Note: the PDK is modified. The flow below ran on ASAP7 with modified .lib files, in which the cells' delays, pin capacitances and power were randomly rescaled. The results are therefore not those of the original ASAP7. The other PDK files (.lef, .gds, wire RC) are unchanged.

### src/rtl/qpl_evt_pkg.sv
// qpl_evt_pkg
//   Shared constants for the QPL event stream transmitter.
//   - Payload field offsets for o_data / o_user.
//   - Channel-index width helper.
//   - Width of the saturating dropped-event counter.
package qpl_evt_pkg;

    // o_data fields. The avail field sits directly above the address field,
    // so AVAIL_LSB is the gap between the end of addr and the start of avail.
    localparam int ADDR_LSB     = 0;
    localparam int AVAIL_LSB    = 0;

    // o_user fields: aux flag at bit 0, channel index above it, full flag above that.
    localparam int USR_AUX      = 0;
    localparam int USR_CHAN_LSB = 1;

    localparam int DROP_CNT_W   = 16;

    function automatic int chan_w(input int chans);
        return (chans <= 1) ? 1 : $clog2(chans);
    endfunction

endpackage

### src/rtl/qpl_evt_fifo.sv
// qpl_evt_fifo
//   Synchronous FIFO with registered storage. Push and pop may occur in the
//   same cycle, including when full (the popped entry makes room for the push).
//   The head entry is presented combinationally on dout.
// Ports
//   clk    in   clock
//   rst    in   synchronous active-high reset (pointers and count only)
//   push   in   write din this cycle (ignored if full and no pop)
//   din    in   entry to write
//   pop    in   remove head entry this cycle (ignored if empty)
//   dout   out  head entry
//   full   out  DEPTH entries held
//   empty  out  no entries held
//   count  out  occupancy, 0..DEPTH
module qpl_evt_fifo
    import qpl_evt_pkg::*;
#(
    parameter int WIDTH = 40,
    parameter int DEPTH = 16
) (
    input  logic                     clk,
    input  logic                     rst,
    input  logic                     push,
    input  logic [WIDTH-1:0]         din,
    input  logic                     pop,
    output logic [WIDTH-1:0]         dout,
    output logic                     full,
    output logic                     empty,
    output logic [$clog2(DEPTH):0]   count
);

    localparam int AW = $clog2(DEPTH);

    logic [WIDTH-1:0] mem [DEPTH];
    logic [AW-1:0]    wr_q;
    logic [AW-1:0]    rd_q;
    logic [AW:0]      cnt_q;
    logic             do_push;
    logic             do_pop;

    assign full    = (cnt_q == (AW+1)'(DEPTH));
    assign empty   = (cnt_q == '0);
    assign count   = cnt_q;
    assign dout    = mem[rd_q];
    assign do_pop  = pop && !empty;
    assign do_push = push && (!full || do_pop);

    always_ff @(posedge clk) begin
        if (rst) begin
            wr_q  <= '0;
            rd_q  <= '0;
            cnt_q <= '0;
        end else begin
            if (do_push) wr_q <= wr_q + AW'(1);
            if (do_pop)  rd_q <= rd_q + AW'(1);
            case ({do_push, do_pop})
                2'b10:   cnt_q <= cnt_q + (AW+1)'(1);
                2'b01:   cnt_q <= cnt_q - (AW+1)'(1);
                default: cnt_q <= cnt_q;
            endcase
        end
    end

    always_ff @(posedge clk) begin
        if (do_push) mem[wr_q] <= din;
    end

endmodule

### src/rtl/qpl_evt_strm_tx.sv
// qpl_evt_strm_tx
//   Serialises QPL allocator base/aux address write events onto a vld/rdy
//   stream. Each of the 2*CHANS sources (s = 2*chan + aux) has one pending
//   slot; a round-robin arbiter moves at most one slot per cycle into the event
//   FIFO, whose head drives the stream. The allocator is never stalled: a write
//   event hitting an occupied, non-granted slot is dropped and counted.
//   Build option: define QPL_EVT_TSTAMP_EN to stamp each event with a
//   free-running TS_W-bit cycle counter in o_data[DATA_W-1 -: TS_W].
// Ports
//   i_clk            in   clock
//   i_rst            in   synchronous active-high reset
//   i_blk_full       in   allocator full flag
//   i_blk_avail      in   free block count (BLOCK_W+1 bits)
//   i_blk_base_we    in   per-channel base address write event
//   i_blk_aux_we     in   per-channel aux address write event
//   i_blk_base_addr  in   per-channel base address, channel c at [c*ADDR_W +: ADDR_W]
//   i_blk_aux_addr   in   per-channel aux address, same packing
//   i_rdy            in   stream ready
//   o_vld            out  stream valid
//   o_data           out  {ts, avail, addr} payload, unused bits 0
//   o_user           out  {full, chan, aux} tag, unused bits 0
//   o_last           out  last queued beat with nothing arriving behind it
//   o_ovf            out  sticky drop flag
//   o_drop_cnt       out  saturating dropped-event count
module qpl_evt_strm_tx
    import qpl_evt_pkg::*;
#(
    parameter int CHANS      = 2,
    parameter int BLOCK_W    = 8,
    parameter int ADDR_W     = 16,
    parameter int DATA_W     = 32,
    parameter int USER_W     = 8,
    parameter int FIFO_DEPTH = 16,
    parameter int TS_W       = 7
) (
    input  logic                    i_clk,
    input  logic                    i_rst,
    input  logic                    i_blk_full,
    input  logic [BLOCK_W:0]        i_blk_avail,
    input  logic [CHANS-1:0]        i_blk_base_we,
    input  logic [CHANS-1:0]        i_blk_aux_we,
    input  logic [CHANS*ADDR_W-1:0] i_blk_base_addr,
    input  logic [CHANS*ADDR_W-1:0] i_blk_aux_addr,
    input  logic                    i_rdy,
    output logic                    o_vld,
    output logic [DATA_W-1:0]       o_data,
    output logic [USER_W-1:0]       o_user,
    output logic                    o_last,
    output logic                    o_ovf,
    output logic [DROP_CNT_W-1:0]   o_drop_cnt
);

    localparam int S      = 2 * CHANS;
    localparam int SRC_W  = $clog2(S);
    localparam int CHAN_W = chan_w(CHANS);
    localparam int AV_LSB = ADDR_LSB + ADDR_W + AVAIL_LSB;
    localparam int ENT_W  = DATA_W + USER_W;
    localparam int CNT_W  = $clog2(FIFO_DEPTH) + 1;

    typedef struct packed {
        logic [ADDR_W-1:0] addr;
        logic [BLOCK_W:0]  avail;
        logic              full;
`ifdef QPL_EVT_TSTAMP_EN
        logic [TS_W-1:0]   ts;
`endif
    } evt_t;

    evt_t              slot_q [S];
    logic [S-1:0]      occ_q;
    logic [S-1:0]      occ_d;
    logic [S-1:0]      cap;
    logic [S-1:0]      drop_vec;
    logic [SRC_W-1:0]  ptr_q;
    logic [S-1:0]      we_src;
    logic [ADDR_W-1:0] addr_src [S];

    logic              gnt_found;
    logic [SRC_W-1:0]  gnt_idx;
    logic              push;
    logic              pop;
    logic [DATA_W-1:0] push_data;
    logic [USER_W-1:0] push_user;

    logic [ENT_W-1:0]  fifo_dout;
    logic              fifo_full;
    logic              fifo_empty;
    logic [CNT_W-1:0]  fifo_count;

    logic                  ovf_q;
    logic [DROP_CNT_W-1:0] drop_cnt_q;
    logic [DROP_CNT_W:0]   drop_sum;

    // (p + i) mod S without a divider; i is always < S here.
    function automatic logic [SRC_W-1:0] rr_idx(input logic [SRC_W-1:0] p, input int i);
        int t;
        t = int'(p) + i;
        if (t >= S) t = t - S;
        return t[SRC_W-1:0];
    endfunction

`ifdef QPL_EVT_TSTAMP_EN
    logic [TS_W-1:0] ts_q;

    always_ff @(posedge i_clk) begin
        if (i_rst) ts_q <= '0;
        else       ts_q <= ts_q + TS_W'(1);
    end
`endif

    // Flatten the per-channel inputs into the source index space s = 2*c + aux.
    always_comb begin
        we_src = '0;
        for (int c = 0; c < CHANS; c++) begin
            we_src[2*c]     = i_blk_base_we[c];
            we_src[2*c+1]   = i_blk_aux_we[c];
            addr_src[2*c]   = i_blk_base_addr[c*ADDR_W +: ADDR_W];
            addr_src[2*c+1] = i_blk_aux_addr[c*ADDR_W +: ADDR_W];
        end
    end

    always_comb begin
        gnt_found = 1'b0;
        gnt_idx   = '0;
        for (int i = 0; i < S; i++) begin
            if (!gnt_found && occ_q[rr_idx(ptr_q, i)]) begin
                gnt_found = 1'b1;
                gnt_idx   = rr_idx(ptr_q, i);
            end
        end
    end

    assign o_vld = !fifo_empty;
    assign pop   = o_vld && i_rdy;
    assign push  = gnt_found && (!fifo_full || pop);

    // A slot granted this cycle is free again at the edge, so a write event
    // arriving in the same cycle refills it instead of being dropped.
    always_comb begin
        occ_d    = occ_q;
        cap      = '0;
        drop_vec = '0;
        for (int s = 0; s < S; s++) begin
            if (push && (gnt_idx == SRC_W'(s))) begin
                occ_d[s] = we_src[s];
                cap[s]   = we_src[s];
            end else if (occ_q[s]) begin
                drop_vec[s] = we_src[s];
            end else if (we_src[s]) begin
                occ_d[s] = 1'b1;
                cap[s]   = 1'b1;
            end
        end
    end

    always_comb begin
        push_data = '0;
        push_user = '0;
        push_data[ADDR_LSB +: ADDR_W]   = slot_q[gnt_idx].addr;
        push_data[AV_LSB +: BLOCK_W+1]  = slot_q[gnt_idx].avail;
`ifdef QPL_EVT_TSTAMP_EN
        push_data[DATA_W-1 -: TS_W]     = slot_q[gnt_idx].ts;
`else
        push_data[DATA_W-1 -: TS_W]     = '0;
`endif
        push_user[USR_AUX]                 = gnt_idx[0];
        push_user[USR_CHAN_LSB +: CHAN_W]  = CHAN_W'(gnt_idx >> 1);
        push_user[USR_CHAN_LSB + CHAN_W]   = slot_q[gnt_idx].full;
    end

    assign drop_sum = {1'b0, drop_cnt_q} + (DROP_CNT_W+1)'($countones(drop_vec));

    always_ff @(posedge i_clk) begin
        if (i_rst) begin
            occ_q      <= '0;
            ptr_q      <= '0;
            ovf_q      <= 1'b0;
            drop_cnt_q <= '0;
        end else begin
            occ_q <= occ_d;
            if (push) ptr_q <= rr_idx(gnt_idx, 1);
            if (|drop_vec) ovf_q <= 1'b1;
            drop_cnt_q <= drop_sum[DROP_CNT_W] ? {DROP_CNT_W{1'b1}} : drop_sum[DROP_CNT_W-1:0];
        end
    end

    always_ff @(posedge i_clk) begin
        for (int s = 0; s < S; s++) begin
            if (!i_rst && cap[s]) begin
                slot_q[s].addr  <= addr_src[s];
                slot_q[s].avail <= i_blk_avail;
                slot_q[s].full  <= i_blk_full;
`ifdef QPL_EVT_TSTAMP_EN
                slot_q[s].ts    <= ts_q;
`endif
            end
        end
    end

    qpl_evt_fifo #(
        .WIDTH (ENT_W),
        .DEPTH (FIFO_DEPTH)
    ) u_fifo (
        .clk   (i_clk),
        .rst   (i_rst),
        .push  (push),
        .din   ({push_data, push_user}),
        .pop   (pop),
        .dout  (fifo_dout),
        .full  (fifo_full),
        .empty (fifo_empty),
        .count (fifo_count)
    );

    // Storage behind an empty FIFO is stale, so the payload is forced to 0.
    assign o_data     = o_vld ? fifo_dout[ENT_W-1:USER_W] : '0;
    assign o_user     = o_vld ? fifo_dout[USER_W-1:0] : '0;
    assign o_last     = o_vld && (fifo_count == CNT_W'(1)) && !push;
    assign o_ovf      = ovf_q;
    assign o_drop_cnt = drop_cnt_q;

endmodule
### config.mk
export PLATFORM = asap7
export DESIGN_NAME = qpl_evt_strm_tx
export DESIGN_NICKNAME = d
export VERILOG_FILES = /design/src/rtl/qpl_evt_pkg.sv /design/src/rtl/qpl_evt_fifo.sv /design/src/rtl/qpl_evt_strm_tx.sv
export SDC_FILE = /design/constraint.sdc
export NUM_CORES = 1
export LEC_CHECK = 0
export ABC_AREA = 1
export BUFFER_PORTS_ARGS = -buffer_cell BUFx2_ASAP7_75t_R
export CAP_MARGIN = 20
export CORE_MARGIN = 1
export CORE_UTILIZATION = 25
export CORNER = WC
export CTS_CLUSTER_SIZE = 14
export DETAILED_ROUTE_END_ITERATION = 10
export GPL_ROUTABILITY_DRIVEN = 0
export PLACE_DENSITY_LB_ADDON = 0.1
export SLEW_MARGIN = 20
export SYNTH_ARGS = -nofsm -noshare
export SYNTH_HDL_FRONTEND = slang
export SYNTH_SLANG_ARGS = --single-unit
export TNS_END_PERCENT = 30
export WC_NLDM_LIB_FILES = /design/modified/asap7sc7p5t_AO_RVT_SS_nldm_211120.lib /design/modified/asap7sc7p5t_INVBUF_RVT_SS_nldm_220122.lib /design/modified/asap7sc7p5t_OA_RVT_SS_nldm_211120.lib /design/modified/asap7sc7p5t_SIMPLE_RVT_SS_nldm_211120.lib /design/modified/asap7sc7p5t_SEQ_RVT_SS_nldm_220123.lib
### constraint.sdc
# times in ps, capacitances in fF
create_clock -name i_clk -period 3610 [get_ports i_clk]
set_input_delay 541.5 -clock i_clk [delete_from_list [all_inputs] [get_ports i_clk]]
set_output_delay 541.5 -clock i_clk [all_outputs]
set_load 0.5 [all_outputs]
### asap7_excerpts/config.mk
# Some lines of asap7/config.mk
# A value set with ?= is a default, which the design's own settings replace.
export DONT_USE_CELLS          = *x1p*_ASAP7* *xp*_ASAP7*
export DONT_USE_CELLS          += SDF* ICG*
export PLACE_DENSITY ?= 0.60
export MIN_ROUTING_LAYER       ?= M2
export MIN_CLK_ROUTING_LAYER   ?= M4
export MAX_ROUTING_LAYER       ?= M7
### asap7_excerpts/tech.lef
# Some lines of asap7/lef/asap7_tech_1x_201209.lef
LAYER M1
  TYPE ROUTING ;
  DIRECTION VERTICAL ;
  PITCH 0.036 ;
  WIDTH 0.018 ;
END M1
LAYER M2
  TYPE ROUTING ;
  DIRECTION HORIZONTAL ;
  WIDTH 0.018 ;
  PITCH 0.045 0.036 ;
END M2
LAYER M3
  TYPE ROUTING ;
  DIRECTION VERTICAL ;
  PITCH 0.036 ;
  WIDTH 0.018 ;
END M3
LAYER M4
  TYPE ROUTING ;
  DIRECTION HORIZONTAL ;
  PITCH 0.048 ;
  WIDTH 0.024 ;
END M4
LAYER M5
  TYPE ROUTING ;
  DIRECTION VERTICAL ;
  PITCH 0.048 ;
  WIDTH 0.024 ;
END M5
LAYER M6
  TYPE ROUTING ;
  DIRECTION HORIZONTAL ;
  PITCH 0.064 ;
  WIDTH 0.032 ;
END M6
LAYER M7
  TYPE ROUTING ;
  DIRECTION VERTICAL ;
  PITCH 0.064 ;
  WIDTH 0.032 ;
  TYPE ROUTING ;
  DIRECTION VERTICAL ;
END M7
# Some lines of asap7/lef/asap7sc7p5t_28_R_1x_220121a.lef
SITE asap7sc7p5t
  CLASS CORE ;
  SIZE 0.054 BY 0.270 ;
END asap7sc7p5t
### asap7_excerpts/setRC.tcl
# Some lines of asap7/setRC.tcl
# kohm/um and fF/um, for estimates until the routed wires are extracted.
set_layer_rc -layer M2 -resistance 4.62311E-02 -capacitance 1.84542E-01
set_layer_rc -layer M3 -resistance 3.63251E-02 -capacitance 1.53955E-01
set_layer_rc -layer M4 -resistance 2.03083E-02 -capacitance 1.89434E-01
set_layer_rc -layer M5 -resistance 1.93005E-02 -capacitance 1.71593E-01
set_layer_rc -layer M6 -resistance 1.18619E-02 -capacitance 1.76146E-01
set_layer_rc -layer M7 -resistance 1.25311E-02 -capacitance 1.47030E-01
set_wire_rc -signal -resistance 3.23151E-02 -capacitance 1.73323E-01
set_wire_rc -clock -resistance 5.13971E-02 -capacitance 1.44549E-01
### asap7_excerpts/modified/cells.lib
/* modified .lib: these are not the original PDK's values */
/* An excerpt, not the whole library; the values are the modified ones that the flow read. It holds,
   for a selection of cell families, the type with the most instances after synthesis of run 1. Some
   cells of the worst setup path after synthesis of run 1 are included. Some of that path's arcs
   have their delay table, with only the index points near the path's slews and loads. Of an arc's
   conditions, only those that set its delay on the path are kept. The other tables are samples, cut
   to their first index points. Units and nominal conditions, the same in each file, are given once.
   Other cells, attributes and tables are omitted. */
/* /design/modified/asap7sc7p5t_AO_RVT_SS_nldm_211120.lib (modified) */
library (asap7sc7p5t_AO_RVT_SS_nldm_211120) {
  delay_model : table_lookup;
  capacitive_load_unit (1,ff);
  leakage_power_unit : "1pW";
  time_unit : "1ps";
  voltage_unit : "1V";
  nom_voltage : 0.63;
  lu_table_template (delay_template_7x7_x1) {
    variable_1 : input_net_transition;
    variable_2 : total_output_net_capacitance;
  }
  power_lut_template (power_template_7x7_x1) {
    variable_1 : input_transition_time;
    variable_2 : total_output_net_capacitance;
  }
  cell (AOI21x1_ASAP7_75t_R) {
    area : 0.11664;
    leakage_power () {
      value : 1338.49;
    }
    pin (Y) {
      direction : output;
      function : "(!A1 * !B) + (!A2 * !B)";
      timing () {
        related_pin : "B";
        timing_sense : negative_unate;
        timing_type : combinational;
        when : "(A1 * !A2)";
        cell_rise (delay_template_7x7_x1) {
          index_1 ("40, 80, 160");
          index_2 ("1.44, 2.88");
          values ( \
            "34, 44.5604", \
            "43.3395, 57.3385", \
            "54.8482, 73.7505" \
          );
        }
      }
      internal_power () {
        related_pin : "B";
        when : "(!A1 * !A2)";
        rise_power (power_template_7x7_x1) {
          index_1 ("5, 10");
          index_2 ("0.36, 0.72, 1.44");
          values ( \
            "0.385252, 0.389969, 0.394558", \
            "0.378612, 0.381114, 0.387608" \
          );
        }
      }
    }
    pin (A1) {
      direction : input;
      capacitance : 0.988272;
    }
    pin (A2) {
      direction : input;
      capacitance : 0.849938;
    }
    pin (B) {
      direction : input;
      capacitance : 1.0237;
    }
  }
}
/* /design/modified/asap7sc7p5t_INVBUF_RVT_SS_nldm_220122.lib (modified) */
library (asap7sc7p5t_INVBUF_RVT_SS_nldm_211120) {
  lu_table_template (delay_template_7x7_x1) {
    variable_1 : input_net_transition;
    variable_2 : total_output_net_capacitance;
  }
  cell (BUFx2_ASAP7_75t_R) {
    area : 0.0729;
    leakage_power () {
      value : 1904.76;
    }
    pin (Y) {
      direction : output;
      function : "A";
      timing () {
        related_pin : "A";
        timing_sense : positive_unate;
        timing_type : combinational;
        cell_fall (delay_template_7x7_x1) {
          index_1 ("20, 40, 80, 160, 320");
          index_2 ("5.76, 11.52");
          values ( \
            "69.626, 91.8141", \
            "80.3469, 102.305", \
            "98.2606, 120.569", \
            "121.928, 144.812", \
            "152.655, 176.328" \
          );
        }
      }
    }
    pin (A) {
      direction : input;
      capacitance : 0.51663;
    }
  }
  cell (INVx1_ASAP7_75t_R) {
    area : 0.04374;
    leakage_power () {
      value : 912.234;
    }
    pin (Y) {
      direction : output;
      function : "!A";
      timing () {
        related_pin : "A";
        timing_sense : negative_unate;
        timing_type : combinational;
        cell_rise (delay_template_7x7_x1) {
          index_1 ("20, 40, 80, 160");
          index_2 ("0.72, 1.44, 2.88");
          values ( \
            "27.0738, 35.6513, 52.1818", \
            "35.8985, 47.7506, 65.6923", \
            "47.5792, 64.0827, 88.8647", \
            "62.3182, 85.1926, 119.82" \
          );
        }
      }
    }
    pin (A) {
      direction : input;
      capacitance : 0.706095;
    }
  }
}
/* /design/modified/asap7sc7p5t_OA_RVT_SS_nldm_211120.lib (modified) */
library (asap7sc7p5t_OA_RVT_SS_nldm_211120) {
  lu_table_template (delay_template_7x7_x1) {
    variable_1 : input_net_transition;
    variable_2 : total_output_net_capacitance;
  }
  cell (OA21x2_ASAP7_75t_R) {
    area : 0.10206;
    pin (Y) {
      direction : output;
      function : "(A1 * B) + (A2 * B)";
      timing () {
        related_pin : "A2";
        timing_sense : positive_unate;
        timing_type : combinational;
        cell_rise (delay_template_7x7_x1) {
          index_1 ("80, 160");
          index_2 ("1.44, 2.88");
          values ( \
            "85.8679, 95.7676", \
            "108.862, 118.905" \
          );
        }
      }
    }
    pin (A1) {
      direction : input;
      capacitance : 0.507875;
    }
    pin (A2) {
      direction : input;
      capacitance : 0.537495;
    }
    pin (B) {
      direction : input;
      capacitance : 0.526292;
    }
  }
  cell (OAI21x1_ASAP7_75t_R) {
    area : 0.11664;
    leakage_power () {
      value : 1851.93;
    }
    pin (Y) {
      direction : output;
      function : "(!A1 * !A2) + (!B)";
    }
    pin (A1) {
      direction : input;
      capacitance : 1.01796;
    }
    pin (A2) {
      direction : input;
      capacitance : 0.865623;
    }
    pin (B) {
      direction : input;
      capacitance : 1.15588;
    }
  }
}
/* /design/modified/asap7sc7p5t_SIMPLE_RVT_SS_nldm_211120.lib (modified) */
library (asap7sc7p5t_SIMPLE_RVT_SS_nldm_211120) {
  lu_table_template (delay_template_7x7_x1) {
    variable_1 : input_net_transition;
    variable_2 : total_output_net_capacitance;
  }
  power_lut_template (power_template_7x7_x1) {
    variable_1 : input_transition_time;
    variable_2 : total_output_net_capacitance;
  }
  cell (AND2x2_ASAP7_75t_R) {
    area : 0.08748;
    leakage_power () {
      value : 1693.85;
    }
    pin (Y) {
      direction : output;
      function : "(A * B)";
      internal_power () {
        related_pin : "B";
        rise_power (power_template_7x7_x1) {
          index_1 ("5, 10");
          index_2 ("1.44, 2.88, 5.76");
          values ( \
            "0.165229, 0.172429, 0.178822", \
            "0.163208, 0.169931, 0.1765" \
          );
        }
      }
    }
    pin (A) {
      direction : input;
      capacitance : 0.469871;
    }
    pin (B) {
      direction : input;
      capacitance : 0.514907;
    }
  }
  cell (AND3x1_ASAP7_75t_R) {
    area : 0.08748;
    pin (Y) {
      direction : output;
      function : "(A * B * C)";
      timing () {
        related_pin : "A";
        timing_sense : positive_unate;
        timing_type : combinational;
        cell_rise (delay_template_7x7_x1) {
          index_1 ("80, 160, 320");
          index_2 ("1.44, 2.88, 5.76");
          values ( \
            "94.4881, 111.847, 143.337", \
            "116.117, 133.815, 165.393", \
            "148.387, 166.204, 198.137" \
          );
        }
      }
    }
    pin (A) {
      direction : input;
      capacitance : 0.576101;
    }
    pin (B) {
      direction : input;
      capacitance : 0.53669;
    }
    pin (C) {
      direction : input;
      capacitance : 0.53586;
    }
  }
  cell (FAx1_ASAP7_75t_R) {
    area : 0.20412;
    leakage_power () {
      value : 4109.92;
    }
    pin (CON) {
      direction : output;
      function : "(!A * !B) + (!A * !CI) + (!B * !CI)";
    }
    pin (SN) {
      direction : output;
      function : "(A * B * !CI) + (A * !B * CI) + (!A * B * CI) + (!A * !B * !CI)";
      timing () {
        related_pin : "B";
        timing_sense : positive_unate;
        timing_type : combinational;
        when : "(A * !CI)";
        cell_rise (delay_template_7x7_x1) {
          index_1 ("80, 160");
          index_2 ("1.44, 2.88");
          values ( \
            "137.649, 196.703", \
            "167.253, 231.921" \
          );
        }
      }
    }
    pin (A) {
      direction : input;
      capacitance : 2.16903;
    }
    pin (B) {
      direction : input;
      capacitance : 2.3733;
    }
    pin (CI) {
      direction : input;
      capacitance : 1.80097;
    }
  }
  cell (NAND2x1_ASAP7_75t_R) {
    area : 0.08748;
    leakage_power () {
      value : 805.721;
    }
    pin (Y) {
      direction : output;
      function : "(!A) + (!B)";
      timing () {
        related_pin : "B";
        timing_sense : negative_unate;
        timing_type : combinational;
        cell_fall (delay_template_7x7_x1) {
          index_1 ("20, 40, 80, 160, 320");
          index_2 ("0.72, 1.44, 2.88, 5.76");
          values ( \
            "19.6593, 24.9425, 34.0887, 52.3106", \
            "25.376, 32.631, 44.0522, 62.6856", \
            "32.4831, 42.4352, 58.2283, 81.5838", \
            "40.857, 54.7658, 76.4556, 108.921", \
            "49.896, 68.8584, 99.0132, 143.837" \
          );
        }
      }
    }
    pin (A) {
      direction : input;
      capacitance : 1.02664;
    }
    pin (B) {
      direction : input;
      capacitance : 1.02613;
    }
  }
  cell (NOR2x1_ASAP7_75t_R) {
    area : 0.08748;
    leakage_power () {
      value : 1501.31;
    }
    pin (Y) {
      direction : output;
      function : "(!A * !B)";
      timing () {
        related_pin : "B";
        timing_sense : negative_unate;
        timing_type : combinational;
        cell_rise (delay_template_7x7_x1) {
          index_1 ("40, 80, 160");
          index_2 ("0.72, 1.44, 2.88");
          values ( \
            "36.6828, 48.0828, 66.1589", \
            "45.4952, 60.4888, 84.957", \
            "55.3074, 75.7609, 108.368" \
          );
        }
      }
    }
    pin (A) {
      direction : input;
      capacitance : 0.855587;
    }
    pin (B) {
      direction : input;
      capacitance : 0.869645;
    }
  }
  cell (OR3x1_ASAP7_75t_R) {
    area : 0.08748;
    leakage_power () {
      value : 1021.48;
    }
    pin (Y) {
      direction : output;
      function : "(A) + (B) + (C)";
      timing () {
        related_pin : "A";
        timing_sense : positive_unate;
        timing_type : combinational;
        cell_rise (delay_template_7x7_x1) {
          index_1 ("5, 10, 20");
          index_2 ("0.72, 1.44");
          values ( \
            "28.1062, 35.2264", \
            "30.6542, 37.8095", \
            "35.7355, 42.8529" \
          );
        }
      }
    }
    pin (A) {
      direction : input;
      capacitance : 0.67549;
    }
    pin (B) {
      direction : input;
      capacitance : 0.628411;
    }
    pin (C) {
      direction : input;
      capacitance : 0.629052;
    }
  }
  cell (TIELOx1_ASAP7_75t_R) {
    area : 0.04374;
    leakage_power () {
      value : 2.09146;
    }
    pin (L) {
      direction : output;
      function : "0";
    }
  }
  cell (XOR2x2_ASAP7_75t_R) {
    area : 0.16038;
    leakage_power () {
      value : 4706.89;
    }
    pin (Y) {
      direction : output;
      function : "(A * !B) + (!A * B)";
      timing () {
        related_pin : "A";
        timing_sense : positive_unate;
        timing_type : combinational;
        when : "!B";
        cell_rise (delay_template_7x7_x1) {
          index_1 ("5, 10, 20");
          index_2 ("1.44, 2.88");
          values ( \
            "51.1866, 60.6477", \
            "53.4437, 62.8845", \
            "57.3317, 66.7722" \
          );
        }
      }
    }
    pin (A) {
      direction : input;
      capacitance : 0.754057;
    }
    pin (B) {
      direction : input;
      capacitance : 0.802029;
    }
  }
}
/* /design/modified/asap7sc7p5t_SEQ_RVT_SS_nldm_220123.lib (modified) */
library (asap7sc7p5t_SEQ_RVT_SS_nldm_220123) {
  lu_table_template (delay_template_7x7) {
    variable_1 : input_net_transition;
    variable_2 : total_output_net_capacitance;
  }
  power_lut_template (passive_power_template_7x1) {
    variable_1 : input_transition_time;
  }
  cell (DFFHQNx1_ASAP7_75t_R) {
    area : 0.2916;
    leakage_power () {
      value : 2738.97;
    }
    pin (QN) {
      direction : output;
      function : "IQN";
      timing () {
        related_pin : "CLK";
        timing_sense : non_unate;
        timing_type : rising_edge;
        cell_rise (delay_template_7x7) {
          index_1 ("5, 10");
          index_2 ("0.72, 1.44, 2.88");
          values ( \
            "116.43, 129.344, 150.489", \
            "119.484, 132.389, 153.544" \
          );
        }
      }
    }
    pin (CLK) {
      direction : input;
      capacitance : 0.482369;
      internal_power () {
        when : "(!D * !QN)";
        fall_power (passive_power_template_7x1) {
          index_1 ("5, 10, 20");
          values ( \
            "0.622797, 0.619895, 0.614241" \
          );
        }
      }
    }
    pin (D) {
      direction : input;
      capacitance : 0.566704;
    }
    ff (IQN,IQNN) {
      clocked_on : "CLK";
      next_state : "!D";
    }
  }
}
Results with the modified .lib:
# ---- Word-level counts from Yosys, hierarchy flattened
# Memories as Yosys holds them, arrays and structs flattened. A register that Yosys moved wholly into a read port is not among the register bits.
# Cells that the tools add are included.
dict set report classes {
  addsub 17
  magnitude_cmp 9
  n_eq_ne 7
  n_mux 65
  n_reduce_logical 30
}
# operator count
set ops {}
lappend ops {{$mux 1} 46}
lappend ops {{$mux 32} 1}
lappend ops {{$mux 2} 9}
lappend ops {{$add 16x3->17} 1}
lappend ops {{$logic_and 1x1->1} 17}
lappend ops {{$mux 16} 1}
lappend ops {{$ge 3x3->1 const B} 4}
lappend ops {{$lt 2x3->1 const B} 4}
lappend ops {{$pmux 5 s2} 1}
lappend ops {{$sub 2x1->2 const B} 5}
lappend ops {{$add 4x1->4 const B} 2}
lappend ops {{$bmux 1 s2} 4}
lappend ops {{$mux 4} 2}
lappend ops {{$mux 8} 1}
lappend ops {{$logic_not 1->1} 7}
lappend ops {{$add 2x1->3 const B} 2}
lappend ops {{$add 2x2->3 const B} 2}
lappend ops {{$eq 2x2->1 const B} 3}
lappend ops {{$add 5x1->5 const B} 1}
lappend ops {{$eq 5x1->1 const B} 1}
lappend ops {{$eq 5x5->1 const B} 1}
lappend ops {{$logic_not 5->1} 1}
lappend ops {{$sub 5x1->5 const B} 1}
lappend ops {{$add 1x1->2} 2}
lappend ops {{other kinds (7)} 9}
dict set report word_totals {
  register_bits 36
  mem_bits_rw 552
  output_inout_bits 59
  wordCells 137
  memories 2
}
# memory depth width read_ports rd_ports_with_merged_regs write_ports line
set mem_list {}
lappend mem_list {u_fifo.mem 16 28 1 1 1 qpl_evt_fifo.sv:34} ;# logic [WIDTH-1:0] mem [DEPTH];
lappend mem_list {slot_q 4 26 1 0 4 qpl_evt_strm_tx.sv:69} ;# evt_t slot_q [S];

# ---- Logic depth before layout (Yosys ltp)
# Gate-level depths: netlist of run 1.
dict set report depth {
  word_depth 21
  mapped_depth 22
  ltp_nobuf 19
}

# ---- Modules after synthesis
# Synthesis of run 1 repeated with hierarchy kept, for this count alone.
dict set report hier_totals {
  cells_unflattened 4847
  area_unflattened_um2 589.936
}
# mod n_inst cells_each area_each_um2 seq_area_each_um2
set modules_own_cells {}
lappend modules_own_cells {qpl_evt_fifo 1 3970 484.216 191.581}
lappend modules_own_cells {qpl_evt_strm_tx 1 877 105.720 37.033}

# ---- Worst setup path before layout of run 1
# OpenSTA, ideal clock, no wires.
dict set report synth_path {
  path_type {input port to flip-flop}
  start {in i_rdy}
  end {reg drop_cnt_q[5], in the netlist o_drop_cnt[5]}
  t_arrival_ps 1871.1
  required_ps 3559.3
  slack_ps 1688.2
  cell_stages 17
  path_buffers 2
  path_cell_list {NOR2x1 > AND3x1 > AO21x2 > BUFx2 > AOI21x1 > AOI211x1 > INVx1 > FAx1 > FAx1 > INVx1 > OA21x2 > NAND2x1 > NOR2x1 > AND3x1 > NAND2x1 > BUFx2 > AOI21x1}
}
dict set report synth_via {
  elab_chain_cells 9
  elab_cells_between_ends 16
  classes_between {4 x add/sub; 5 x mux; 7 x reduce/logical}
}
# element line
set synth_rtl {}
lappend synth_rtl {{start, declared} qpl_evt_strm_tx.sv:44} ;# input logic i_rdy,
lappend synth_rtl {{$logic_and 1x1->1 *} qpl_evt_strm_tx.sv:134} ;# assign pop = o_vld && i_rdy;
lappend synth_rtl {{$logic_or 1x1->1 *} qpl_evt_strm_tx.sv:135} ;# assign push = gnt_found && (!fifo_full || pop);
lappend synth_rtl {{$logic_and 1x1->1 *} qpl_evt_strm_tx.sv:135}
lappend synth_rtl {{$logic_and 1x1->1} qpl_evt_strm_tx.sv:144} ;# if (push && (gnt_idx == SRC_W'(s))) begin
lappend synth_rtl {{$mux 1} qpl_evt_strm_tx.sv:144}
lappend synth_rtl {{$add 1x1->2 (not written as such)} qpl_evt_strm_tx.sv:171} ;# assign drop_sum = {1'b0, drop_cnt_q} + (DROP_CNT_W+1)'($countones(drop_vec));
lappend synth_rtl {{$add 2x2->3 (not written as such) *} qpl_evt_strm_tx.sv:171}
lappend synth_rtl {{$add 16x3->17 *} qpl_evt_strm_tx.sv:171}
lappend synth_rtl {{$mux 16 *} qpl_evt_strm_tx.sv:183} ;# drop_cnt_q <= drop_sum[DROP_CNT_W] ? {DROP_CNT_W{1'b1}} : drop_sum[DROP_CNT_W-1:0];
lappend synth_rtl {{end signal, assigned} qpl_evt_strm_tx.sv:183}
lappend synth_rtl {{end, declared} qpl_evt_strm_tx.sv:91} ;# logic [DROP_CNT_W-1:0] drop_cnt_q;
# Every way passes the cells marked *; elsewhere a longest branch is shown, timed or not.
# A chain may end at the register's enable or synchronous reset.

# ---- Worst setup path in the final report of run 1
dict set report layout_path {
  start {reg ptr_q[0]}
  end {reg drop_cnt_q[13], in the netlist o_drop_cnt[13]}
}
dict set report layout_via {
  elab_chain_cells 21
  elab_cells_between_ends 55
  classes_between {11 x add/sub; 4 x order compare; 3 x eq/ne; 25 x mux; 12 x reduce/logical}
}
# element line
set layout_rtl {}
lappend layout_rtl {{start, declared} qpl_evt_strm_tx.sv:74} ;# logic [SRC_W-1:0] ptr_q;
lappend layout_rtl {{start signal, assigned} qpl_evt_strm_tx.sv:181} ;# if (push) ptr_q <= rr_idx(gnt_idx, 1);
lappend layout_rtl {{branches (longest 18 deep; another with $add 2x1->3)} --}
lappend layout_rtl {{$add 2x2->3 (not written as such) *} qpl_evt_strm_tx.sv:171}
lappend layout_rtl {{$add 16x3->17 *} qpl_evt_strm_tx.sv:171}
lappend layout_rtl {{$mux 16 *} qpl_evt_strm_tx.sv:183}
# Every way passes the cells marked *. The select of a mux whose other input is x is not followed.

# ---- The excerpt's cells in the synthesized netlist of run 1
# cell_type count area_um2
set synth_cell_usage {}
lappend synth_cell_usage {AOI21x1 745 86.897}
lappend synth_cell_usage {DFFHQNx1 592 172.627}
lappend synth_cell_usage {AND2x2 434 37.966}
lappend synth_cell_usage {INVx1 237 10.366}
lappend synth_cell_usage {BUFx2 194 14.143}
lappend synth_cell_usage {NAND2x1 64 5.599}
lappend synth_cell_usage {NOR2x1 62 5.424}
lappend synth_cell_usage {OAI21x1 24 2.799}
lappend synth_cell_usage {AND3x1 18 1.575}
lappend synth_cell_usage {XOR2x2 13 2.085}
lappend synth_cell_usage {OA21x2 8 0.816}
lappend synth_cell_usage {FAx1 3 0.612}
lappend synth_cell_usage {OR3x1 3 0.262}
lappend synth_cell_usage {TIELOx1 1 0.044}
lappend synth_cell_usage {{types not in the excerpt (22)} 832 75.262}
lappend synth_cell_usage {{all cells} 3230 416.478}

# ---- Worst setup path after synthesis of run 1, arc by arc
# OpenSTA, ideal clock, no wires.
dict set report synth_launch {
  path_type {input port to flip-flop}
  input_arrival_ps 541.5
}
# cell_type pins edges input_slew_ps load_fF cell_delay_ps
set synth_path_arcs {}
lappend synth_path_arcs {NOR2x1 {B to Y} {rise to fall} 0.0 0.52 13.5}
lappend synth_path_arcs {AND3x1 {C to Y} {fall to fall} 66.2 0.51 63.9}
lappend synth_path_arcs {AO21x2 {B to Y} {fall to fall} 20.4 7.17 67.2}
lappend synth_path_arcs {BUFx2 {A to Y} {fall to fall} 51.8 7.22 91.2}
lappend synth_path_arcs {AOI21x1 {B to Y} {fall to rise} 66.0 2.51 49.6}
lappend synth_path_arcs {AOI211x1 {A2 to Y} {rise to fall} 65.3 1.73 55.6}
lappend synth_path_arcs {INVx1 {A to Y} {fall to rise} 64.7 2.37 72.2}
lappend synth_path_arcs {FAx1 {B to SN} {rise to rise} 88.7 2.37 179.5}
lappend synth_path_arcs {FAx1 {B to CON} {rise to fall} 195.0 2.51 133.1}
lappend synth_path_arcs {INVx1 {A to Y} {fall to rise} 149.7 1.04 70.4}
lappend synth_path_arcs {OA21x2 {A2 to Y} {rise to rise} 90.9 1.60 90.1}
lappend synth_path_arcs {NAND2x1 {B to Y} {rise to fall} 38.4 2.33 38.9}
lappend synth_path_arcs {NOR2x1 {B to Y} {fall to rise} 45.6 2.36 62.0}
lappend synth_path_arcs {AND3x1 {A to Y} {rise to rise} 92.1 3.55 122.5}
lappend synth_path_arcs {NAND2x1 {B to Y} {rise to fall} 99.0 4.47 76.7}
lappend synth_path_arcs {BUFx2 {A to Y} {fall to fall} 92.1 8.76 113.5}
lappend synth_path_arcs {AOI21x1 {A2 to Y} {fall to rise} 79.3 0.57 29.9}
dict set report synth_capture {
  t_arrival_ps 1871.1
  required_ps 3559.3
  slack_ps 1688.2
}

Results with the modified .lib:
==> results of run 1 <==
[worst max path at each step]
stage | end | startpoint | depth (start not counted) | slack, ps
6_report | o_drop_cnt[13]$_SDFF_PP0_ | ptr_q[0]$_SDFFE_PP0P_ | 19 | 1680
5_1_grt | o_drop_cnt[13]$_SDFF_PP0_ | ptr_q[0]$_SDFFE_PP0P_ | 19 | 1552
4_1_cts | o_data[3] | register | 10 | 1638
3_5_place_dp | o_drop_cnt[13]$_SDFF_PP0_ | i_rdy | 17 | 1541
3_3_place_gp | o_drop_cnt[13]$_SDFF_PP0_ | i_rdy | 17 | 1531
2_1_floorplan | o_drop_cnt[5]$_SDFF_PP0_ | i_rdy | 17 | 1688
[synthesized netlist by cell type, types with 3 or more instances]
cell	n	area share
AOI21x1_ASAP7_75t_R	745	0.21
BUFx6f_ASAP7_75t_R	6	0.0021
AND3x1_ASAP7_75t_R	18	0.0038
OAI21x1_ASAP7_75t_R	24	0.0067
AOI211x1_ASAP7_75t_R	8	0.0034
FAx1_ASAP7_75t_R	3	0.0015
BUFx4f_ASAP7_75t_R	6	0.0017
AND2x2_ASAP7_75t_R	434	0.091
INVx2_ASAP7_75t_R	13	0.0018
INVx1_ASAP7_75t_R	237	0.025
XOR2x2_ASAP7_75t_R	13	0.0050
BUFx2_ASAP7_75t_R	194	0.034
OA21x2_ASAP7_75t_R	8	0.0020
NAND2x1_ASAP7_75t_R	64	0.013
BUFx3_ASAP7_75t_R	60	0.013
AND2x4_ASAP7_75t_R	3	0.0011
OR3x1_ASAP7_75t_R	3	0.00063
INVx4_ASAP7_75t_R	3	0.00063
AO21x1_ASAP7_75t_R	713	0.15
BUFx12f_ASAP7_75t_R	3	0.0019
DFFHQNx1_ASAP7_75t_R	592	0.41
NOR2x1_ASAP7_75t_R	62	0.013
[worst register-to-register path, stage delays in order, from the launching register on]
cell                  delay, ps
DFFHQNx2_ASAP7_75t_R        250
INVx2_ASAP7_75t_R            91
NAND2x1_ASAP7_75t_R          55
NAND2x1_ASAP7_75t_R          57
NOR2x1_ASAP7_75t_R           78
INVx1_ASAP7_75t_R            68
AO21x1_ASAP7_75t_R           98
AOI21x1_ASAP7_75t_R          62
AOI211x1_ASAP7_75t_R         50
INVx1_ASAP7_75t_R            73
FAx1_ASAP7_75t_R            190
FAx1_ASAP7_75t_R            153
INVx1_ASAP7_75t_R            75
OA21x2_ASAP7_75t_R          101
NAND2x1_ASAP7_75t_R          53
NOR2x1_ASAP7_75t_R           79
AND3x1_ASAP7_75t_R           97
NAND2x1_ASAP7_75t_R         122
BUFx2_ASAP7_75t_R           130
AOI21x1_ASAP7_75t_R          33
[sequential cells by signal, indices dropped and copies added, names as in the netlist, named ones only]
| signal | count |
|---|---|
| u_fifo.count | 5 |
| ptr_q | 2 |
| slot_q | 104 |
| occ_q | 4 |
| u_fifo.mem | 448 |
| u_fifo.wr_q | 4 |
| o_ovf | 1 |
| u_fifo.rd_q | 4 |
| o_drop_cnt | 16 |
[power by group through the flow]
stage / logic (W) / clock network [W] / registers (W)
6_report: 0.000575 / 0.000150 / 0.000358
5_1_grt: 0.000606 / 0.000158 / 0.000361
4_1_cts: 0.000549 / 0.000153 / 0.000359
3_5_place_dp: 0.000548 / 0 / 0.000368
3_3_place_gp: 0.000543 / 0 / 0.000368
2_1_floorplan: 0.000467 / 0 / 0.000363
[placed cells by master, fill, tap and decap left out, types with 24 or more instances in the layout]
cell type             count
BUFx16f_ASAP7_75t_R      45
AOI21x1_ASAP7_75t_R     745
DFFHQNx1_ASAP7_75t_R    587
BUFx2_ASAP7_75t_R       176
INVx1_ASAP7_75t_R       225
AO21x1_ASAP7_75t_R      712
BUFx5_ASAP7_75t_R        25
NOR2x1_ASAP7_75t_R       62
NAND2x1_ASAP7_75t_R      64
OAI21x1_ASAP7_75t_R      24
BUFx6f_ASAP7_75t_R       32
AND2x2_ASAP7_75t_R      434
[stage by stage]
step                      instances  area (sq um)  total power [W]
final                          3677           451          0.00108
after global routing           3677           451          0.00112
after CTS                      3639           445          0.00106
after detailed placement       3578           428         0.000916
after global placement         3564           425         0.000911
after floorplan                3241           417         0.000831
[logic make-up after synthesis]
group / synth area share
DFF: 0.414
xor gates and xnor gates: 0.00539
adders and majority gates: 0.00147
other: 0.000105
buffers and inverters: 0.0796
and+or+nand+nor: 0.127
AOI/OAI and AO/OA: 0.372
[metal layers]
metal  wire [um]  global-route usage  share of wire
M3          6090               0.164           0.49
M7             0                   0              0
M2          5640               0.197           0.45
M5           161             0.00875          0.013
M4           520              0.0129          0.042
M6             0                   0              0
[area by class of cell]
cell class,count,area [sq um],area share
Multi-Input combinational cell,2115,211,0.467
Tie cell,12,0.525,0.00116
Clock inverter,3,0.991,0.00220
Clock buffer,58,15.6,0.0347
Inverter,253,12.4,0.0274
Timing Repair Buffer,268,27.4,0.0608
Sequential cell,592,173,0.383
Tap cell,376,11.0,0.0243
==> flow_metrics.py, run 1 <==
metrics = {
    "place": {
        "place.detailed.hpwl_mm": 7.66,
        "place_ws_ps": 1541,
        "placement.io_buffers": 127,
    },
    "setup_path": {
        "critical-path-top-cell-by-count": "NAND2x1_ASAP7_75t_R",
        "critPathCaptureType": "register",
        "critPathMaxFanout": 12,
        "crit_required_ps": 3838,
        "path_class": "reg -> reg",
        "worstReg2RegEnd": "o_drop_cnt[13]$_SDFF_PP0_",
        "reg2reg_setup_slack_ps": 1680,
        "critical_path_buf_inv_count": 5,
        "worst_ep_arrival_time_ps": 2158,
        "number_of_cells_on_the_worst_reg_to_reg_path": 19,
        "max_stage_delay_ps": 250,
        "timing.critical_path.slowest_stage_cell": "DFFHQNx2_ASAP7_75t_R",
        "timing.critical_path.max_delay_family": "simple AND/OR/NAND/NOR gates",
        "r2r_start": "ptr_q[0]$_SDFFE_PP0P_",
        "cp_cell_sequence": "INVx2, NAND2x1, NAND2x1, NOR2x1, INVx1, AO21x1, AOI21x1, AOI211x1, INVx1, FAx1, FAx1, INVx1, OA21x2, NAND2x1, NOR2x1, AND3x1, NAND2x1, BUFx2, AOI21x1",
        "worst_setup_path_start_kind": "register",
    },
    "power_and_ir_drop": {
        "cell_internal_pwr_w": 0.000709,
        "clkPwrFrac": 0.138,
        "comb_power_share": 0.531,
        "power_frac_seq": 0.331,
        "p_sw_frac": 0.341,
        "total_switching_power_w": 0.000369,
        "power.leakage_nw": 4970,
        "p_per_area_nw_per_um2": 2400,
        "max-vdd-ir-drop_uv": 742,
    },
    "min_path": {
        "hold_end": "o_drop_cnt[15]$_SDFF_PP0_",
        "timing.hold.worst.start": "o_drop_cnt[15]$_SDFF_PP0_",
        "min_path_cells": 1,
        "timing.hold.worst.class": "reg -> reg",
    },
    "clock_tree": {
        "cts.htree.levels": 2,
        "cts_buffers": 48,
        "clk_path_buf_depth": 3,
        "cts_tree": "built",
        "numClockSinks": 592,
        "ctsResizeCount": 0,
        "clk_latency_ps": 249,
        "cell_at_the_root_of_the_clock_tree": "BUFx8_ASAP7_75t_R",
        "post_cts.repair.setup_buffers": 0,
        "holdBufCountCts": 0,
        "clkTransAtPathRegs_ps": 33,
    },
    "route": {
        "first_pass_iters": 4,
        "route.vias.total": 28292,
        "drt_iter0_drc": 316,
        "remaining_drc_errors": 0,
        "vias_per_cell": 7.69,
        "detail_route.wirelength_mm": 12.4,
        "routed_wire_length_per_instance_um": 3.37,
        "detail-route-antenna-nets": 0,
    },
    "timing": {
        "grt_setup_unrepaired": "false",
        "worst-slew-pin-transition_ps": 250,
        "final_critical_path_setup_slack_ps": 1680,
        "maxSlewHeadroom": 0.220,
        "hold-worst-slack_ps": 130,
        "drv_slew": 0,
        "fin_crit_sh": 0.535,
        "fmax_mhz": 518,
        "finalSetupViolCount": 0,
        "final_hold_viol_count": 0,
        "finalWorstPathRequiredPeriod_ps": 1930,
        "clock-skew-final_ps": 25.4,
        "tns_ps": 0,
    },
    "final_layout": {
        "finish.net_count": 3374,
        "n_antenna_cell": 0,
        "final_core_utilization": 0.273,
        "fraction_of_final_layout_cells_with_drive_strength_greater_than_1": 0.252,
        "area_growth_pct": 8.38,
        "fillerInstances": 7431,
    },
    "synthesis": {
        "ys_dominant_reg_cell": "DFFHQNx1_ASAP7_75t_R",
        "ys_seq_area_frac": 0.414,
        "syn_avg_cell_area_sq_um": 0.129,
        "yosys_warnings": 1,
        "ys_seq_elements": 592,
        "syn-cell-area_sq_um": 416,
        "postSynth.asyncResetShare": 0,
        "syn_inst": 3230,
        "yosysUniqueCellTypes": 36,
    },
    "flow_run": {
        "max-cap-violations": 0,
    },
    "global_route": {
        "grt_pass1_vias": 25146,
        "grt_overflow": 0,
        "pin_count_of_the_biggest_net_entering_global_routing": 64,
        "global_route_wire_length_before_repair_mm": 17.4,
        "global_route.usage.total": 0.0791,
    },
    "die": {
        "core_region_area_sq_um": 1650,
        "floorplan.initialDensity": 0.252,
        "die_width_um": 42.8,
        "fp-row-count": 150,
        "die_height_um": 42.8,
        "design.die.area_sq_um": 1830,
        "design.portCount": 140,
    },
    "status": {
        "outcome": "finished, final reports clean",
    },
}
Power figures use the tool's default switching activity.
==> inputs of run 2 (changes only) <==
--- a/config.mk
+++ b/config.mk
@@ -5,7 +5,7 @@
 export SDC_FILE = /design/constraint.sdc
 export NUM_CORES = 1
 export LEC_CHECK = 0
-export ABC_AREA = 1
+export ABC_AREA = 0
 export BUFFER_PORTS_ARGS = -buffer_cell BUFx2_ASAP7_75t_R
 export CAP_MARGIN = 20
 export CORE_MARGIN = 1
==> constraint.sdc (replaced) <==
# times in ps, capacitances in fF
create_clock -name i_clk -period 1790 [get_ports i_clk]
set_input_delay 268.5 -clock i_clk [delete_from_list [all_inputs] [get_ports i_clk]]
set_output_delay 268.5 -clock i_clk [all_outputs]
set_load 0.5 [all_outputs]
Results with the modified .lib:
==> flow_metrics.py, run 2 <==
metrics = {
    "global_route": {
        "grt_overflow": 0,
        "global_route_wire_length_before_repair_mm": 16.8,
        "pin_count_of_the_biggest_net_entering_global_routing": 67,
        "grt_pass1_vias": 25181,
        "global_route.usage.total": 0.0758,
    },
    "flow_run": {
        "max-cap-violations": 0,
    },
    "synthesis": {
        "syn-cell-area_sq_um": 415,
        "synthDominantCellAreaShare": 0.416,
        "syn_avg_cell_area_sq_um": 0.125,
        "ys_seq_elements": 592,
        "synth_top_cells_by_area": "DFFHQNx1_ASAP7_75t_R, OA21x2_ASAP7_75t_R, NAND2x1_ASAP7_75t_R",
        "yosys_warnings": 1,
        "ys_dominant_reg_cell": "DFFHQNx1_ASAP7_75t_R",
        "yosysUniqueCellTypes": 43,
        "yosys.area.top_type": "DFFHQNx1_ASAP7_75t_R",
        "syn_inst": 3321,
        "synth_common_cells": "DFFHQNx1_ASAP7_75t_R, NAND2x1_ASAP7_75t_R, OA21x2_ASAP7_75t_R",
        "ys_seq_area_frac": 0.416,
        "synth_most_common_cell": "DFFHQNx1_ASAP7_75t_R",
        "postSynth.asyncResetShare": 0,
    },
    "status": {
        "outcome": "finished, final reports clean",
    },
    "die": {
        "die_height_um": 42.8,
        "core_region_area_sq_um": 1650,
        "design.portCount": 140,
        "die_width_um": 42.8,
        "floorplan.initialDensity": 0.252,
        "design.die.area_sq_um": 1830,
        "fp-row-count": 150,
    },
    "final_layout": {
        "n_antenna_cell": 0,
        "fin_cells": 3717,
        "area_growth_pct": 5.80,
        "finish.net_count": 3412,
        "mostFrequentLayoutCells": "DFFHQNx1_ASAP7_75t_R, NAND2x1_ASAP7_75t_R, OA21x2_ASAP7_75t_R",
        "final_common_cell": "DFFHQNx1_ASAP7_75t_R",
        "fraction_of_final_layout_cells_with_drive_strength_greater_than_1": 0.338,
        "largest_reg_flops": 448,
        "top_register": "u_fifo.mem",
        "final_core_utilization": 0.266,
    },
    "route": {
        "routed_wire_length_per_instance_um": 3.23,
        "route.vias.total": 28642,
        "remaining_drc_errors": 0,
        "first_pass_iters": 4,
        "vias_per_cell": 7.71,
        "detail-route-antenna-nets": 0,
        "m4_length_um": 535,
        "detail_route.wirelength_mm": 12.0,
        "m3RoutedLength_mm": 5.76,
        "drt_iter0_drc": 552,
        "routedLengthm2_mm": 5.52,
    },
    "timing": {
        "fin_crit_sh": 0.964,
        "clock-skew-final_ps": 29.3,
        "tns_ps": 0,
        "finalWorstPathRequiredPeriod_ps": 1725,
        "fmax_mhz": 580,
        "final_hold_viol_count": 0,
        "finalSetupViolCount": 0,
        "maxSlewHeadroom": 0.249,
        "worst-slew-pin-transition_ps": 240,
        "grt_setup_unrepaired": "false",
        "drv_slew": 0,
    },
    "clock_tree": {
        "cts_tree": "built",
        "cell_at_the_root_of_the_clock_tree": "BUFx8_ASAP7_75t_R",
        "clkTransAtPathRegs_ps": 34,
        "clk_latency_ps": 252,
        "numClockSinks": 592,
        "cts.htree.levels": 2,
        "clk_path_buf_depth": 3,
        "cts_buffers": 48,
    },
    "setup_path": {
        "worst_setup_path_start_kind": "register",
        "path_class": "reg -> reg",
        "critPathMaxFanout": 17,
        "endpoint": "o_drop_cnt[1]$_SDFF_PP0_",
        "worstReg2RegEnd": "o_drop_cnt[1]$_SDFF_PP0_",
        "crit_required_ps": 1994,
        "r2r_start": "u_fifo.count[1]$_SDFFE_PP0P_",
        "critPathLaunch": "u_fifo.count[1]$_SDFFE_PP0P_",
        "reg2reg_setup_slack_ps": 65,
        "number_of_cells_on_the_worst_reg_to_reg_path": 14,
        "critPathCaptureType": "register",
        "worst_ep_arrival_time_ps": 1929,
    },
    "min_path": {
        "timing.hold.worst.class": "in -> reg",
    },
    "power_and_ir_drop": {
        "max-vdd-ir-drop_uv": 788,
        "finalPower_w": 0.00142,
        "p_per_area_nw_per_um2": 3230,
        "power.leakage_nw": 5250,
    },
    "place": {
        "placed_cells_incl_taps": 3619,
        "placement.io_buffers": 127,
        "place.detailed.hpwl_mm": 7.34,
    },
}
run 2: timing repair:
item	4_1_cts	5_1_grt
setup endpoints to repair	1	1
setup buffers	0	5
pin swaps	1	4
hold buffers	0	0
resized for setup	0	3
run 2: final cells by class:
| class | count | area, sq um |
|---|---|---|
| inverter | 367 | 16.2 |
| timing repair buffer | 257 | 24.1 |
| clock buffer | 60 | 15.8 |
| multi-input combinational | 2050 | 198 |
| tie | 12 | 0.525 |
| clock inverter | 3 | 0.962 |
| tap | 376 | 11.0 |
| fill | 7586 | 1210 |
| sequential | 592 | 173 |
run 2: worst min path at each step:
stage | startpoint | endpoint | slack, ps | cells past startpoint
3_3_place_gp | slot_q[0][0]$_DFFE_PP_ | slot_q[0][0]$_DFFE_PP_ | 165 | 2
6_report | i_rst | o_drop_cnt[10]$_SDFF_PP0_ | 58 | 2
5_1_grt | i_rst | o_drop_cnt[10]$_SDFF_PP0_ | 34 | 2
3_5_place_dp | u_fifo.mem[2][1]$_DFFE_PP_ | u_fifo.mem[2][1]$_DFFE_PP_ | 164 | 2
2_1_floorplan | u_fifo.mem[14][1]$_DFFE_PP_ | u_fifo.mem[14][1]$_DFFE_PP_ | 160 | 2
4_1_cts | i_rst | o_drop_cnt[10]$_SDFF_PP0_ | 36 | 2
run 2: cells by family after synthesis:
| logic type | after synthesis | synth area share |
|---|---|---|
| AO/OA/AOI/OAI | 1072 | 0.263 |
| AND/OR/NAND/NOR | 959 | 0.206 |
| buffers and inverters | 678 | 0.107 |
| flip-flops | 592 | 0.416 |
| XOR/XNOR | 15 | 0.00579 |
| adder cells (fa/ha/maj) | 4 | 0.00179 |
| other | 1 | 0.000105 |
run 2: report_power, final:
group / internal, W / switching, W
clock network: 0.000178 / 0.000125
logic: 0.000278 / 0.000194
registers: 0.000598 / 0.0000428
run 2: stage by stage:
stage	cell area, sq um	worst slack, ps	hold slack, ps
after floorplan	416	8.32	160
after global placement	416	-59.3	165
after detailed placement	417	-55.5	164
after CTS	434	6.45	35.8
after global routing	439	1.02	34.2
final	439	64.9	58.0
run 2: worst max-delay path: stages (launching register included):
cell and delay (ps):
DFFHQNx1_ASAP7_75t_R 186, AND4x2_ASAP7_75t_R 148, AOI21x1_ASAP7_75t_R 68, OA211x2_ASAP7_75t_R 143, AO21x2_ASAP7_75t_R 94, OR2x2_ASAP7_75t_R 92, FAx1_ASAP7_75t_R 160, FAx1_ASAP7_75t_R 145
BUFx2_ASAP7_75t_R 100, MAJx2_ASAP7_75t_R 78, OR3x1_ASAP7_75t_R 119, OR3x1_ASAP7_75t_R 114, OR3x1_ASAP7_75t_R 78, BUFx2_ASAP7_75t_R 108, AOI21x1_ASAP7_75t_R 36
run 2: per-layer routing:
layer | GRT usage | share of wire
M7 | 0 | 0
M3 | 0.155 | 0.48
M2 | 0.188 | 0.46
M5 | 0.0104 | 0.015
M6 | 0 | 0
M4 | 0.0144 | 0.045
==> inputs of run 3 (changes only) <==
--- a/config.mk
+++ b/config.mk
@@ -14,6 +14,7 @@
 export CTS_CLUSTER_SIZE = 14
 export DETAILED_ROUTE_END_ITERATION = 10
 export GPL_ROUTABILITY_DRIVEN = 0
+export MAX_ROUTING_LAYER = M5
 export PLACE_DENSITY_LB_ADDON = 0.1
 export SLEW_MARGIN = 20
 export SYNTH_ARGS = -nofsm -noshare
Results with the modified .lib:
==> flow_metrics.py, run 3 (synthesized netlist as in run 2, its figures left out) <==
metrics = {
    "timing": {
        "fin_crit_sh": 0.964,
        "grt_setup_unrepaired": "false",
        "worst-slew-pin-transition_ps": 244,
        "maxSlewHeadroom": 0.238,
        "final_hold_viol_count": 0,
        "tns_ps": 0,
        "drv_slew": 0,
        "finalSetupViolCount": 0,
        "fmax_mhz": 580,
        "final_critical_path_setup_slack_ps": 64.7,
        "clock-skew-final_ps": 27.0,
        "finalWorstPathRequiredPeriod_ps": 1725,
    },
    "clock_tree": {
        "cell_at_the_root_of_the_clock_tree": "BUFx8_ASAP7_75t_R",
        "clkTransAtPathRegs_ps": 34,
        "clk_path_buf_depth": 3,
        "cts.htree.levels": 2,
        "cts_buffers": 48,
        "clk_latency_ps": 250,
        "numClockSinks": 592,
        "holdBufCountCts": 0,
        "cts_tree": "built",
    },
    "route": {
        "remaining_drc_errors": 0,
        "drt_iter0_drc": 525,
        "detail-route-antenna-nets": 0,
        "routed_wire_length_per_instance_um": 3.25,
        "first_pass_iters": 5,
        "route.vias.total": 28289,
        "vias_per_cell": 7.63,
        "detail_route.wirelength_mm": 12.1,
    },
    "die": {
        "design.portCount": 140,
        "core_region_area_sq_um": 1650,
        "die_height_um": 42.8,
        "design.die.area_sq_um": 1830,
        "fp-row-count": 150,
        "die_width_um": 42.8,
        "floorplan.initialDensity": 0.252,
    },
    "final_layout": {
        "largest_reg_flops": 448,
        "fillerInstances": 7571,
        "multi_input_combinational_cell_area_sq_um": 198,
        "final_common_cell": "DFFHQNx1_ASAP7_75t_R",
        "finish.net_count": 3403,
        "top_register": "u_fifo.mem",
        "n_antenna_cell": 0,
        "mostFrequentLayoutCells": "DFFHQNx1_ASAP7_75t_R, NAND2x1_ASAP7_75t_R, OA21x2_ASAP7_75t_R",
        "ff_latch_area_sq_um": 173,
        "area_growth_pct": 5.57,
        "fraction_of_final_layout_cells_with_drive_strength_greater_than_1": 0.336,
    },
    "setup_path": {
        "worst_setup_path_start_kind": "register",
        "path_class": "reg -> reg",
        "r2r_start": "u_fifo.count[0]$_SDFFE_PP0P_",
        "worst_ep_arrival_time_ps": 1927,
        "crit_required_ps": 1992,
        "critPathLaunch": "u_fifo.count[0]$_SDFFE_PP0P_",
        "number_of_cells_on_the_worst_reg_to_reg_path": 14,
        "critPathMaxFanout": 17,
        "worstReg2RegEnd": "o_drop_cnt[0]$_SDFF_PP0_",
        "reg2reg_setup_slack_ps": 65,
        "critPathCaptureType": "register",
    },
    "flow_run": {
        "max-cap-violations": 0,
    },
    "global_route": {
        "global_route.usage.total": 0.0995,
        "grt_overflow": 0,
        "pin_count_of_the_biggest_net_entering_global_routing": 67,
        "global_route_wire_length_before_repair_mm": 16.9,
        "grt_pass1_vias": 25332,
    },
    "min_path": {
        "min_path_cells": 2,
        "hold_end": "o_drop_cnt[10]$_SDFF_PP0_",
        "timing.hold.worst.start": "i_rst",
        "timing.hold.worst.class": "in -> reg",
    },
    "status": {
        "outcome": "finished, final reports clean",
    },
    "power_and_ir_drop": {
        "finalPower_w": 0.00142,
        "p_per_area_nw_per_um2": 3240,
        "power.leakage_nw": 5250,
        "max-vdd-ir-drop_uv": 769,
    },
    "place": {
        "place_ws_ps": -55.9,
        "placement.io_buffers": 127,
        "place.detailed.hpwl_mm": 7.33,
    },
}
## run 3: cell types whose count changed in the layout (fill, tap and decap cells not counted), sizes merged
cell and delta:
CKINVDC -1, BUF -10
## run 3: repair_timing
action / in CTS / in global routing
endpoints found under the setup margin: 9 / 9
gates resized for setup: 0 / 3
pin swaps: 1 / 4
setup buffers: 0 / 2
## run 3: worst max-delay path, stage by stage, from the launching register on
cell	delay, ps
DFFHQNx2_ASAP7_75t_R	192
AND4x2_ASAP7_75t_R	147
AOI21x1_ASAP7_75t_R	69
OA211x2_ASAP7_75t_R	144
AO21x2_ASAP7_75t_R	95
OR2x2_ASAP7_75t_R	90
FAx1_ASAP7_75t_R	158
FAx1_ASAP7_75t_R	92
BUFx3_ASAP7_75t_R	87
MAJx2_ASAP7_75t_R	78
OR3x1_ASAP7_75t_R	121
OR3x1_ASAP7_75t_R	115
OR3x1_ASAP7_75t_R	128
BUFx2_ASAP7_75t_R	122
AOI21x1_ASAP7_75t_R	31
## run 3: final cells by class
class	count	share of cell area
Sequential cell	592	0.394
Timing Repair Buffer	248	0.0531
Clock buffer	59	0.0364
Tap cell	376	0.0250
Multi-Input combinational cell	2050	0.452
Clock inverter	2	0.00160
Inverter	367	0.0368
Tie cell	12	0.00120
## run 3: worst max-delay path by stage
stage,end,depth (start not counted)
2_1_floorplan,o_drop_cnt[14]$_SDFF_PP0_,17
3_3_place_gp,o_drop_cnt[14]$_SDFF_PP0_,15
3_5_place_dp,o_drop_cnt[14]$_SDFF_PP0_,15
4_1_cts,o_drop_cnt[3]$_SDFF_PP0_,13
5_1_grt,o_drop_cnt[0]$_SDFF_PP0_,14
6_report,o_drop_cnt[0]$_SDFF_PP0_,14
## run 3: report_power, final
part	switching (W)	internal [W]	total, W
Clock	0.000125	0.000181	0.000306
Combinational	0.000195	0.000275	0.000474
Sequential	0.0000426	0.000598	0.000642
## run 3: metrics by stage
stage	hold slack [ps]	instances	utilization	area, sq um
after floorplan	160	3332	-	416
after global placement	165	3611	0.252	416
after detailed placement	164	3614	0.252	416
after CTS	34.2	3675	0.263	433
after global routing	34.7	3706	0.266	438
final	56.4	3706	0.266	438
## run 3: routing by layer
metal,wire (um),GRT usage
M2,5650,0.191
M3,5760,0.155
M4,433,0.0124
M5,205,0.0114
M6,0,-
M7,0,-
